===== src/rtl/axil_pkg.sv =====
// Shared encodings for the AXI4-Lite memory arbiter: FSM states and response codes.
package axil_pkg;

    typedef enum logic [1:0] {
        IDLE   = 2'b00,
        ACCESS = 2'b01,
        RESP   = 2'b10
    } arb_state_e;

    localparam logic [1:0] RESP_OKAY   = 2'b00;
    localparam logic [1:0] RESP_SLVERR = 2'b10;

    function automatic logic [1:0] resp_code(input logic err);
        return err ? RESP_SLVERR : RESP_OKAY;
    endfunction

endpackage


===== src/rtl/axil_arb_timeout.sv =====
// Watchdog down-counter: reloads while start_i is high, counts down while en_i is high,
// expired_o flags the final allowed cycle.
module axil_arb_timeout #(
    parameter int TIMEOUT = 16
) (
    input  logic clk,
    input  logic reset,
    input  logic start_i,
    input  logic en_i,
    output logic expired_o
);
    localparam int CW = (TIMEOUT > 2) ? $clog2(TIMEOUT) : 1;

    logic [CW-1:0] cnt_q, cnt_d;

    always_comb begin
        cnt_d = cnt_q;
        if (start_i)
            cnt_d = CW'(TIMEOUT - 1);
        else if (en_i && cnt_q != '0)
            cnt_d = cnt_q - 1'b1;
    end

    always_ff @(posedge clk) begin
        if (reset) cnt_q <= CW'(TIMEOUT - 1);
        else       cnt_q <= cnt_d;
    end

    assign expired_o = en_i && (cnt_q == '0);
endmodule


===== src/rtl/axil_mem_arbiter.sv =====
// Round-robin arbiter sharing one memory port between the AXI4-Lite write and read paths.
// Optional watchdog enabled by defining AXIL_ARB_TIMEOUT_EN.
module axil_mem_arbiter
    import axil_pkg::*;
#(
    parameter int ADDR_W  = 8,
    parameter int DATA_W  = 32,
    parameter int TIMEOUT = 16
) (
    input  logic                clk,
    input  logic                reset,
    input  logic                WREQ,
    input  logic [ADDR_W-1:0]   WADDR,
    input  logic [DATA_W-1:0]   WDATA,
    input  logic [DATA_W/8-1:0] WSTRB,
    output logic                WGNT,
    input  logic                RREQ,
    input  logic [ADDR_W-1:0]   RADDR,
    output logic                RGNT,
    output logic                MEM_EN,
    output logic                MEM_WE,
    output logic [ADDR_W-1:0]   MEM_ADDR,
    output logic [DATA_W-1:0]   MEM_WDATA,
    output logic [DATA_W/8-1:0] MEM_WSTRB,
    input  logic [DATA_W-1:0]   MEM_RDATA,
    input  logic                MEM_ACK,
    input  logic                MEM_ERR,
    output logic                WRESPREADY,
    output logic [1:0]          WRESP,
    output logic                RRESPREADY,
    output logic [1:0]          RRESP,
    output logic [DATA_W-1:0]   RDATA
);
    localparam int STRB_W = DATA_W / 8;

    arb_state_e          state_q, state_d;
    logic                last_wr_q, last_wr_d;
    logic                we_q, we_d;
    logic [ADDR_W-1:0]   addr_q, addr_d;
    logic [DATA_W-1:0]   wdata_q, wdata_d;
    logic [STRB_W-1:0]   wstrb_q, wstrb_d;
    logic                wgnt_q, wgnt_d, rgnt_q, rgnt_d;
    logic                wrv_q, wrv_d, rrv_q, rrv_d;
    logic [1:0]          wresp_q, wresp_d, rresp_q, rresp_d;
    logic [DATA_W-1:0]   rdata_q, rdata_d;
    logic                tmo_expired;
    logic                grant_w;

`ifdef AXIL_ARB_TIMEOUT_EN
    axil_arb_timeout #(.TIMEOUT(TIMEOUT)) u_tmo (
        .clk       (clk),
        .reset     (reset),
        .start_i   (state_q != ACCESS),
        .en_i      (state_q == ACCESS),
        .expired_o (tmo_expired)
    );
`else
    logic unused_timeout;
    assign unused_timeout = (TIMEOUT > 1);
    assign tmo_expired    = 1'b0;
`endif

    always_comb begin
        state_d   = state_q;
        last_wr_d = last_wr_q;
        we_d      = we_q;
        addr_d    = addr_q;
        wdata_d   = wdata_q;
        wstrb_d   = wstrb_q;
        wresp_d   = wresp_q;
        rresp_d   = rresp_q;
        rdata_d   = rdata_q;
        wgnt_d    = 1'b0;
        rgnt_d    = 1'b0;
        wrv_d     = 1'b0;
        rrv_d     = 1'b0;
        grant_w   = 1'b0;
        case (state_q)
            IDLE: begin
                if (WREQ || RREQ) begin
                    // On a tie the path not served last wins.
                    grant_w   = WREQ && (!RREQ || !last_wr_q);
                    state_d   = ACCESS;
                    last_wr_d = grant_w;
                    we_d      = grant_w;
                    wgnt_d    = grant_w;
                    rgnt_d    = !grant_w;
                    addr_d    = grant_w ? WADDR : RADDR;
                    if (grant_w) begin
                        wdata_d = WDATA;
                        wstrb_d = WSTRB;
                    end
                end
            end
            ACCESS: begin
                // An ack in the last allowed cycle takes precedence over the watchdog.
                if (MEM_ACK || tmo_expired) begin
                    state_d = RESP;
                    if (we_q) begin
                        wrv_d   = 1'b1;
                        wresp_d = MEM_ACK ? resp_code(MEM_ERR) : RESP_SLVERR;
                    end else begin
                        rrv_d   = 1'b1;
                        rresp_d = MEM_ACK ? resp_code(MEM_ERR) : RESP_SLVERR;
                        rdata_d = MEM_ACK ? MEM_RDATA : '0;
                    end
                end
            end
            RESP:    state_d = IDLE;
            default: state_d = IDLE;
        endcase
    end

    always_ff @(posedge clk) begin
        if (reset) begin
            state_q   <= IDLE;
            last_wr_q <= 1'b0;
            we_q      <= 1'b0;
            addr_q    <= '0;
            wdata_q   <= '0;
            wstrb_q   <= '0;
            wgnt_q    <= 1'b0;
            rgnt_q    <= 1'b0;
            wrv_q     <= 1'b0;
            rrv_q     <= 1'b0;
            wresp_q   <= '0;
            rresp_q   <= '0;
            rdata_q   <= '0;
        end else begin
            state_q   <= state_d;
            last_wr_q <= last_wr_d;
            we_q      <= we_d;
            addr_q    <= addr_d;
            wdata_q   <= wdata_d;
            wstrb_q   <= wstrb_d;
            wgnt_q    <= wgnt_d;
            rgnt_q    <= rgnt_d;
            wrv_q     <= wrv_d;
            rrv_q     <= rrv_d;
            wresp_q   <= wresp_d;
            rresp_q   <= rresp_d;
            rdata_q   <= rdata_d;
        end
    end

    assign WGNT       = wgnt_q;
    assign RGNT       = rgnt_q;
    assign MEM_EN     = (state_q == ACCESS);
    assign MEM_WE     = we_q;
    assign MEM_ADDR   = addr_q;
    assign MEM_WDATA  = wdata_q;
    assign MEM_WSTRB  = wstrb_q;
    assign WRESPREADY = wrv_q;
    assign WRESP      = wresp_q;
    assign RRESPREADY = rrv_q;
    assign RRESP      = rresp_q;
    assign RDATA      = rdata_q;
endmodule


===== config.mk =====
export PLATFORM = asap7
export DESIGN_NAME = axil_mem_arbiter
export DESIGN_NICKNAME = d
export VERILOG_FILES = /design/src/rtl/axil_pkg.sv /design/src/rtl/axil_arb_timeout.sv /design/src/rtl/axil_mem_arbiter.sv
export SDC_FILE = /design/constraint.sdc
export NUM_CORES = 1
export LEC_CHECK = 0
export BUFFER_PORTS_ARGS = -buffer_cell BUFx4_ASAP7_75t_R
export CAP_MARGIN = 20
export CORE_UTILIZATION = 35
export CORNER = BC
export DETAILED_ROUTE_END_ITERATION = 10
export HOLD_SLACK_MARGIN = 10.0
export PLACE_DENSITY = 0.6
export SYNTH_ARGS = -nofsm -noshare
export SYNTH_HDL_FRONTEND = slang
export SYNTH_SLANG_ARGS = --single-unit

===== constraint.sdc =====
# times in ps, capacitances in fF
create_clock -name clk -period 180 [get_ports clk]
set_clock_uncertainty 10 [all_clocks]
set_input_delay 54 -clock clk [delete_from_list [all_inputs] [get_ports clk]]
set_output_delay 54 -clock clk [all_outputs]
set_load 1 [all_outputs]

# Word level (Yosys, flattened, before mapping)
# Index checks and enable logic that the tools add are counted.
[totals]
output_inout_bits = 86
mem_count = 0
ff_bits = 87
word_cells = 41
latch_bits = 0
input_bits = 90
mem_bits_rw = 0
mem_bits_ro = 0
[op_classes]
shift = 0
add_sub_neg = 0
n_bitwise = 5
order_cmp = 0
n_mux = 7
mul = 0
reduce_logical = 14
eq_ne = 3
div = 0
[ops]
columns = ["cell", "n"]
rows = [
  ["3-bit AND reduction", 3],
  ["8-bit 2-to-1 mux", 1],
  ["2-bit 2-to-1 mux", 3],
  ["3-bit OR reduction", 2],
  ["1-bit inverter", 5],
  ["2-bit one-hot mux with 2 select lines", 1],
  ["2-bit AND reduction", 2],
  ["1-bit logical NOT", 3],
  ["2-bit by 1-bit equality test with 1-bit output (second input constant)", 1],
  ["2-bit logical NOT", 1],
  ["1-bit logical OR", 2],
  ["1-bit 2-to-1 mux", 2],
  ["2-bit by 1-bit inequality test with 1-bit output (second input constant)", 1],
  ["2-bit inequality test (second input constant)", 1],
  ["1-bit logical AND", 1],
]

# Logic depth before layout (Yosys ltp)
# Gate-level depths: netlist of the first run.
[depth]
depth_word = 4
depth_mapped = 6
depth_no_buf = 4

# Worst setup path before layout of the first run
# No wires, ideal clock.
[synth_path]
kind = "input-to-reg"
startpoint = "input MEM_ACK"
endpoint = "register rdata_q[10] (netlist: RDATA[10])"
cell_stages = 5
t_arrival_ps = 148.2
required_ps = 154.8
setup_ps = 15.2
path_slack_ps = 6.6
path_cell_list = "INVx1 OR4x1 BUFx3 NAND2x1 OA211x2"
[synth_between]
elab_chain_len = 1
[synth_rtl]
columns = ["item", "line_no", "rtl"]
rows = [
  ["start, declared", "axil_mem_arbiter.sv:26", "input logic MEM_ACK,"],
  ["3-bit AND reduction (no line)", "--", ""],
  ["end signal, assigned", "axil_mem_arbiter.sv:142", "rdata_q <= rdata_d;"],
  ["end, declared", "axil_mem_arbiter.sv:45", "logic [DATA_W-1:0] rdata_q, rdata_d;"],
]
# Every way passes these cells.
# A chain may end at the register's enable or synchronous reset.

# Worst setup path after layout of the first run
[layout_path]
startpoint = "register state_q[0]"
endpoint = "output MEM_EN"
[layout_between]
elab_chain_len = 1
[layout_rtl]
columns = ["item", "line_no", "rtl"]
rows = [
  ["start, declared", "axil_mem_arbiter.sv:36", "arb_state_e state_q, state_d;"],
  ["start signal, assigned", "axil_mem_arbiter.sv:130", "state_q <= state_d;"],
  ["2-bit by 1-bit equality test with 1-bit output", "axil_mem_arbiter.sv:148", "assign MEM_EN = (state_q == ACCESS);"],
  ["end, declared", "axil_mem_arbiter.sv:20", "output logic MEM_EN,"],
]
# Every way passes these cells.

==> key figures, run 1 <==
Run status
  – Status: complete, but fails checks
  – Failing checks: negative setup slack

Power
  – Pwr dens: 22,400 mW/mm^2
  – Maximum VDD drop: around 7.6 mV
  – LEAKAGE: 58.9 nW
  – Comb power frac: 0.298
  – Switching part of the total power: 0.251
  – Int Power: 1.36 mW
  – Register share of total power: 0.459
  – Net Sw Power: 0.455 mW
  – Total power: between 1.5 and 2 mW
  – Clk pwr share: 0.243

Synth
  – Largest family of logic cells by synthesized area: compound AO/OA/AOI/OAI gates
  – Post-synthesis sequential area ratio: 0.506
  – Adder-cell share of the synthesized area: 0
  – Simple-Gate Fraction of Synth Area: 0.153
  – XOR/XNOR Fraction of Synth Area: 0
  – Syn Inst Count: 372
  – Synthesis Warnings: 1
  – Yosys cell types: 19
  – Average cell area after synthesis: 0.132 um^2
  – Synthesized cell area: 49.0 um^2
  – Compound-Gate Fraction of Synth Area: 0.211
  – Synth Register Bits: 85

Timing
  – Final slew viol count: 0
  – Number of setup violations in the final report: 53
  – PnR worst setup slack: -20.8 ps
  – F_max: 4.98 GHz
  – Worst slew margin: 0.760
  – Slew @ Worst Pin: roughly 77 ps
  – Fin crit share: 1.12
  – Min Hold Slack: 14.0 ps
  – Setup Total Neg Slack: -215 ps
  – Final critical-path required period: roughly 200 ps
  – RSZ-0062 raised after global routing: true
  – Fin. Hold Viols: 0

Place
  – Placed cells: 624
  – DP Area: just under 70 um^2
  – Routability cong.: between 0.5 and 0.6
  – Detailed placement HPWL: just under 900 um
  – Port bufs: 173
  – Dpl ws: -21.7 ps

Setup path
  – WS Path Type: flop to primary output
  – Crit-path leading delay family: flip-flops
  – Worst Path Required: ~120 ps
  – Crit-path cells: BUFx3, INVx2, AND2x4, BUFx6f
  – Buffers & Inverters on Critical Path: 3
  – Arrival time worst endpoint: 137 ps
  – Worst setup EP type: primary output
  – CP Launch Type: flop
  – CP max FO: 2
  – Slowest cell on crit path: DFFHQNx1
  – Critical path depth: 4
  – R2R depth: 7
  – Max stage delay on crit path: about 40 ps

Cells and area
  – Share of cells above drive strength 1: 0.593
  – Layout area overhead: 64.8%
  – Most frequent cells in the layout: 100 x BUFx4, 86 x INVx1, 85 x DFFHQNx1, 85 x BUFx3, 84 x BUFx4f
  – Fin nets: 727
  – Post-layout util: 0.591
  – ANT cells: 0
  – Most common cell after layout, fill and taps aside: BUFx4
  – Final Non-Filler Cells: 727
  – Post-route cell area: 80.7 um^2

Clock tree
  – CTS tree: done
  – Clock Tree Buf Depth: 2
  – CTS buffer count: 9
  – Worst-path clk slew: 18 ps
  – Skew-Pair Late Insertion Delay: roughly 47 ps
  – Sink Count: 85
  – Clock root cell: BUFx4
  – CTS HTree Levels: 3

Floorplanning
  – Initial Util: 0.359
  – Die area: 191 um^2
  – Core outline area: 137 um^2
  – Chip Height: about 14 um
  – Die Wd: between 10 and 15 um
  – Row count: 43
  – # IOs: 176

GRT
  – Vias in the first global route: 4,026
  – First-pass GRT wire length: ~1800 um
  – Largest net degree at the start of global routing: 42
  – Gr usage total: 0.0756
  – Gr ovfl total: 0

Routing
  – DRC Markers: 0
  – Initial drt markers: 53
  – Wire length on M3: around 520 um
  – Initial DRT Pass Iterations: 3
  – Via density: 5.65
  – Routed length per instance: 1.68 um
  – Vias: 4,107
  – Routed length on M2: 451 um
  – Routed wl M4: 102 um
  – Final Routed Wirelength: 1220 um
  – Antenna viol nets, final: 0

Hold path
  – Number of cells on the worst hold path: 2
  – HP Class: primary input to flop

Flow run
  – Max Cap Viol: 0
## flip-flops by register name (all words and copies together), names as in the netlist, 2 cells and up
register   cells
MEM_WDATA     32
MEM_ADDR       8
MEM_WSTRB      4
RDATA         32
state_q        2
## cell usage after synthesis
master	count	area share
AND2x2	1	0.0018
NOR2x1	3	0.0054
AO22x1	8	0.021
OA211x2	70	0.17
OA21x2	1	0.0021
INVx1	87	0.078
AO211x2	1	0.0048
TIELOx1	1	0.00089
OR4x1	2	0.0042
INVx3	1	0.0015
AND5x1	1	0.0024
AND4x1	2	0.0042
DFFHQNx1	85	0.51
NOR2x2	1	0.0030
BUFx6f	8	0.024
AO21x1	9	0.016
NAND2x1	74	0.13
BUFx3	4	0.0071
BUFx2	13	0.019
## power by group through the flow
stage | Combinational, mW | Sequential (mW) | Clock [mW]
6_report | 0.540 | 0.831 | 0.440
4_1_cts | 0.493 | 0.831 | 0.450
3_5_place_dp | 0.407 | 0.864 | 0
2_1_floorplan | 0.217 | 0.861 | 0
5_1_grt | 0.564 | 0.833 | 0.474
3_3_place_gp | 0.405 | 0.864 | 0
## worst reg2reg max path, stage delays in order (launching register included)
cell and delay [ps]:
DFFHQNx1 46, INVx3 9, BUFx6f 14, OR4x2 37, BUFx6f 18, BUFx12f 15
NAND2x2 13, OA211x2 19
## cell families after synthesis
kind of cell    Yosys count
buf+inv                 113
other cells               1
flops                    85
compound gates           89
simple gates             84
## worst paths after layout
check | endpoint | start | slack (ps)
worst max-delay path | MEM_EN | state_q[0] | -21
worst min-delay path | MEM_ADDR[1] | WADDR[1] | 14
worst max register to register | RDATA[31] | MEM_WE | -10
worst min register to register | MEM_WDATA[21] | MEM_WDATA[21] | 47
## per-layer routing
layer  vias up  share of wire  global-route usage
M4         132          0.084              0.0355
M1        1711              -                   -
M5           0           0.11              0.0650
M3         241           0.43               0.132
M2        2023           0.37               0.146
M7           -              0                   0
M6           0              0                   0
## cell type report
type / count / area (um^2)
Multi-Input combinational cell: 173 / 18.5
Timing Repair Buffer: 278 / 29.3
Clock buffer: 15 / 1.65
Tie cell: 2 / 0.0875
Inverter: 88 / 3.89
Sequential cell: 85 / 24.8
Tap cell: 86 / 2.51
Fill cell: 728 / 55.9
## timing repair
action,in CTS,in global routing
cloned,0,5
pin swaps,0,5
gates resized for setup,26,93
setup endpoints to repair,71,111
hold buffers,0,5
endpoints found under the hold margin,0,5
setup buffers,67,11
Power figures use the tool's default switching activity.
==> run 2: changes to the inputs <==
==> constraint.sdc (replaced) <==
# times in ps, capacitances in fF
create_clock -name clk -period 200 [get_ports clk]
set_clock_uncertainty 10 [all_clocks]
set_input_delay 60 -clock clk [delete_from_list [all_inputs] [get_ports clk]]
set_output_delay 60 -clock clk [all_outputs]
set_load 1 [all_outputs]
==> run 2 against run 1 <==
Compared with the run above: the run now ends clean; first-iteration DRC count increased by 55%; critical path depth down 1; die area did not move; via count is 9.6% lower; global-route usage down 0.34 points.
==> key figures, run 2 (synthesis results as in run 1) <==
Run status
  – Status: finished, final reports clean

Timing
  – Final slew viol count: 0
  – Min Hold Slack: 19.6 ps
  – Fin crit share: 0.987
  – Worst slew margin: 0.798
  – Final critical-path required period: slightly below 200 ps
  – F_max: 5.06 GHz
  – Number of setup violations in the final report: 0
  – Fin. Hold Viols: 0
  – RSZ-0062 raised after global routing: true
  – Slew @ Worst Pin: 64.5 ps

Setup path
  – Reg-to-Reg End: RDATA[10]
  – Worst R2R Setup Slack: 4 ps
  – CP Launch Type: flop
  – Worst setup EP type: primary output
  – Arrival time worst endpoint: 128 ps
  – CP max FO: 2
  – Reg-to-reg critical path startpoint: state_q[1]
  – Worst Path Required: 130 ps
  – R2R depth: 7
  – WS Path Type: flop to primary output

Power
  – Clk pwr share: 0.267
  – Switching part of the total power: 0.243
  – Comb power frac: 0.241
  – LEAKAGE: 45.0 nW
  – Register share of total power: 0.492
  – Pwr dens: 21,700 mW/mm^2
  – Int Power: ~1.2 mW
  – Maximum VDD drop: 6.47 mV
  – Net Sw Power: 0.373 mW

Hold path
  – HP Class: primary input to flop
  – Number of cells on the worst hold path: 2
  – Worst Hold Launch: WADDR[3]
  – Worst Hold End: MEM_ADDR[3]

GRT
  – Gr ovfl total: 0
  – Gr usage total: 0.0723
  – Largest net degree at the start of global routing: 42
  – Vias in the first global route: 3,736
  – First-pass GRT wire length: roughly 1800 um

Clock tree
  – Sink Count: 85
  – Worst-path clk slew: 18 ps
  – Clock root cell: BUFx4
  – Clock Tree Buf Depth: 2
  – CTS HTree Levels: 3
  – CTS buffer count: 9
  – Skew-Pair Late Insertion Delay: 47 ps
  – CTS tree: done

Routing
  – DRC Markers: 0
  – Antenna viol nets, final: 0
  – Via density: 5.79
  – Vias: 3,711
  – Final Routed Wirelength: 1120 um
  – Initial DRT Pass Iterations: 4
  – Initial drt markers: 82
  – Routed length per instance: 1.74 um

Floorplanning
  – # IOs: about 180
  – Die area: 191 um^2
  – Row count: 43
  – Initial Util: 0.359
  – Die Wd: 13.8 um
  – Core outline area: 137 um^2
  – Chip Height: 13.8 um

Cells and area
  – Layout area overhead: 44.2%
  – Post-layout util: 0.517
  – ANT cells: 0
  – Most common cell after layout, fill and taps aside: BUFx4
  – Fillers: between 600 and 700
  – Most frequent cells in the layout: 180 x BUFx4, 86 x INVx1, 84 x DFFHQNx1, 74 x NAND2x1, 70 x OA211x2
  – Share of cells above drive strength 1: 0.514
  – Final Non-Filler Cells: 641
  – Fin nets: 641

Place
  – Port bufs: 173
  – Routability cong.: 0.552
  – Placed cells: slightly above 600
  – Detailed placement HPWL: 860 um

Flow run
  – Max Cap Viol: 0
[run 2: cell count changes in the layout (fill, tap and decap cells not counted)]
cell      previous run  this run
NAND2x2             10         0
DFFHQNx2             0         1
BUFx4f              84         2
BUFx2                7         3
BUFx6f              12         7
BUFx12f              4         0
BUFx12               1         2
NAND2x1             64        74
BUFx3               85        13
DFFHQNx1            85        84
BUFx4              100       180
[run 2: area by class of cell]
type	instances	area (um^2)	share of cell area
Multi-Input combinational cell	173	17.9	0.253
Inverter	88	3.89	0.0551
Sequential cell	85	24.8	0.351
Tap cell	86	2.51	0.0355
Clock buffer	15	1.72	0.0244
Timing Repair Buffer	192	19.7	0.279
Tie cell	2	0.0875	0.00124
[run 2: metal layers]
metal | global-route usage | up-vias | wire [um]
M3 | 0.123 | 235 | 460
M6 | 0 | 0 | 0
M1 | - | 1539 | -
M7 | 0 | - | 0
M2 | 0.140 | 1811 | 413
M5 | 0.0510 | 2 | 124
M4 | 0.0489 | 124 | 117
[run 2: power by group through the flow]
stage | registers [mW] | clock network [mW] | logic, mW
after floorplan | 0.775 | 0 | 0.195
after global placement | 0.779 | 0 | 0.361
after detailed placement | 0.778 | 0 | 0.363
after CTS | 0.755 | 0.420 | 0.370
after global routing | 0.757 | 0.439 | 0.387
final | 0.755 | 0.409 | 0.369
[run 2: stage by stage]
stage | TNS, ps | cell area (um^2) | power (mW) | setup slack [ps]
floorplan | 0 | 49.0 | 0.970 | 20.6
global placement | -95.9 | 68.3 | 1.14 | -6.18
detailed placement | -119 | 68.3 | 1.14 | -7.42
CTS | 0 | 70.5 | 1.55 | 0.729
global route | -42.9 | 70.6 | 1.58 | -4.10
finish | 0 | 70.6 | 1.53 | 2.50
[run 2: repair_timing]
| item | in CTS | in global routing |
|---|---|---|
| setup buffers | 4 | 2 |
| setup endpoints to repair | 1 | 21 |
| pin swaps | 0 | 0 |
| gates cloned | 0 | 0 |
| hold buffers | 0 | 0 |
| resized for setup | 5 | 1 |
| hold endpoints to repair | 0 | 0 |
[run 2: worst max-delay path by stage]
stage	end	slack, ps	startpoint	cells after the start
after floorplan	RDATA[10]	21	MEM_ACK	5
after global placement	RDATA[22]	-6	MEM_ACK	6
after detailed placement	RDATA[30]	-7	MEM_ACK	6
after CTS	MEM_WE	0.7	MEM_WE	2
after global routing	MEM_EN	-4	state_q[0]	3
final	MEM_EN	3	state_q[0]	3
[run 2: critical path: stages (launching register included)]
cell and delay (ps):
DFFHQNx2 46, INVx2 9, AND2x4 15, BUFx6f 11
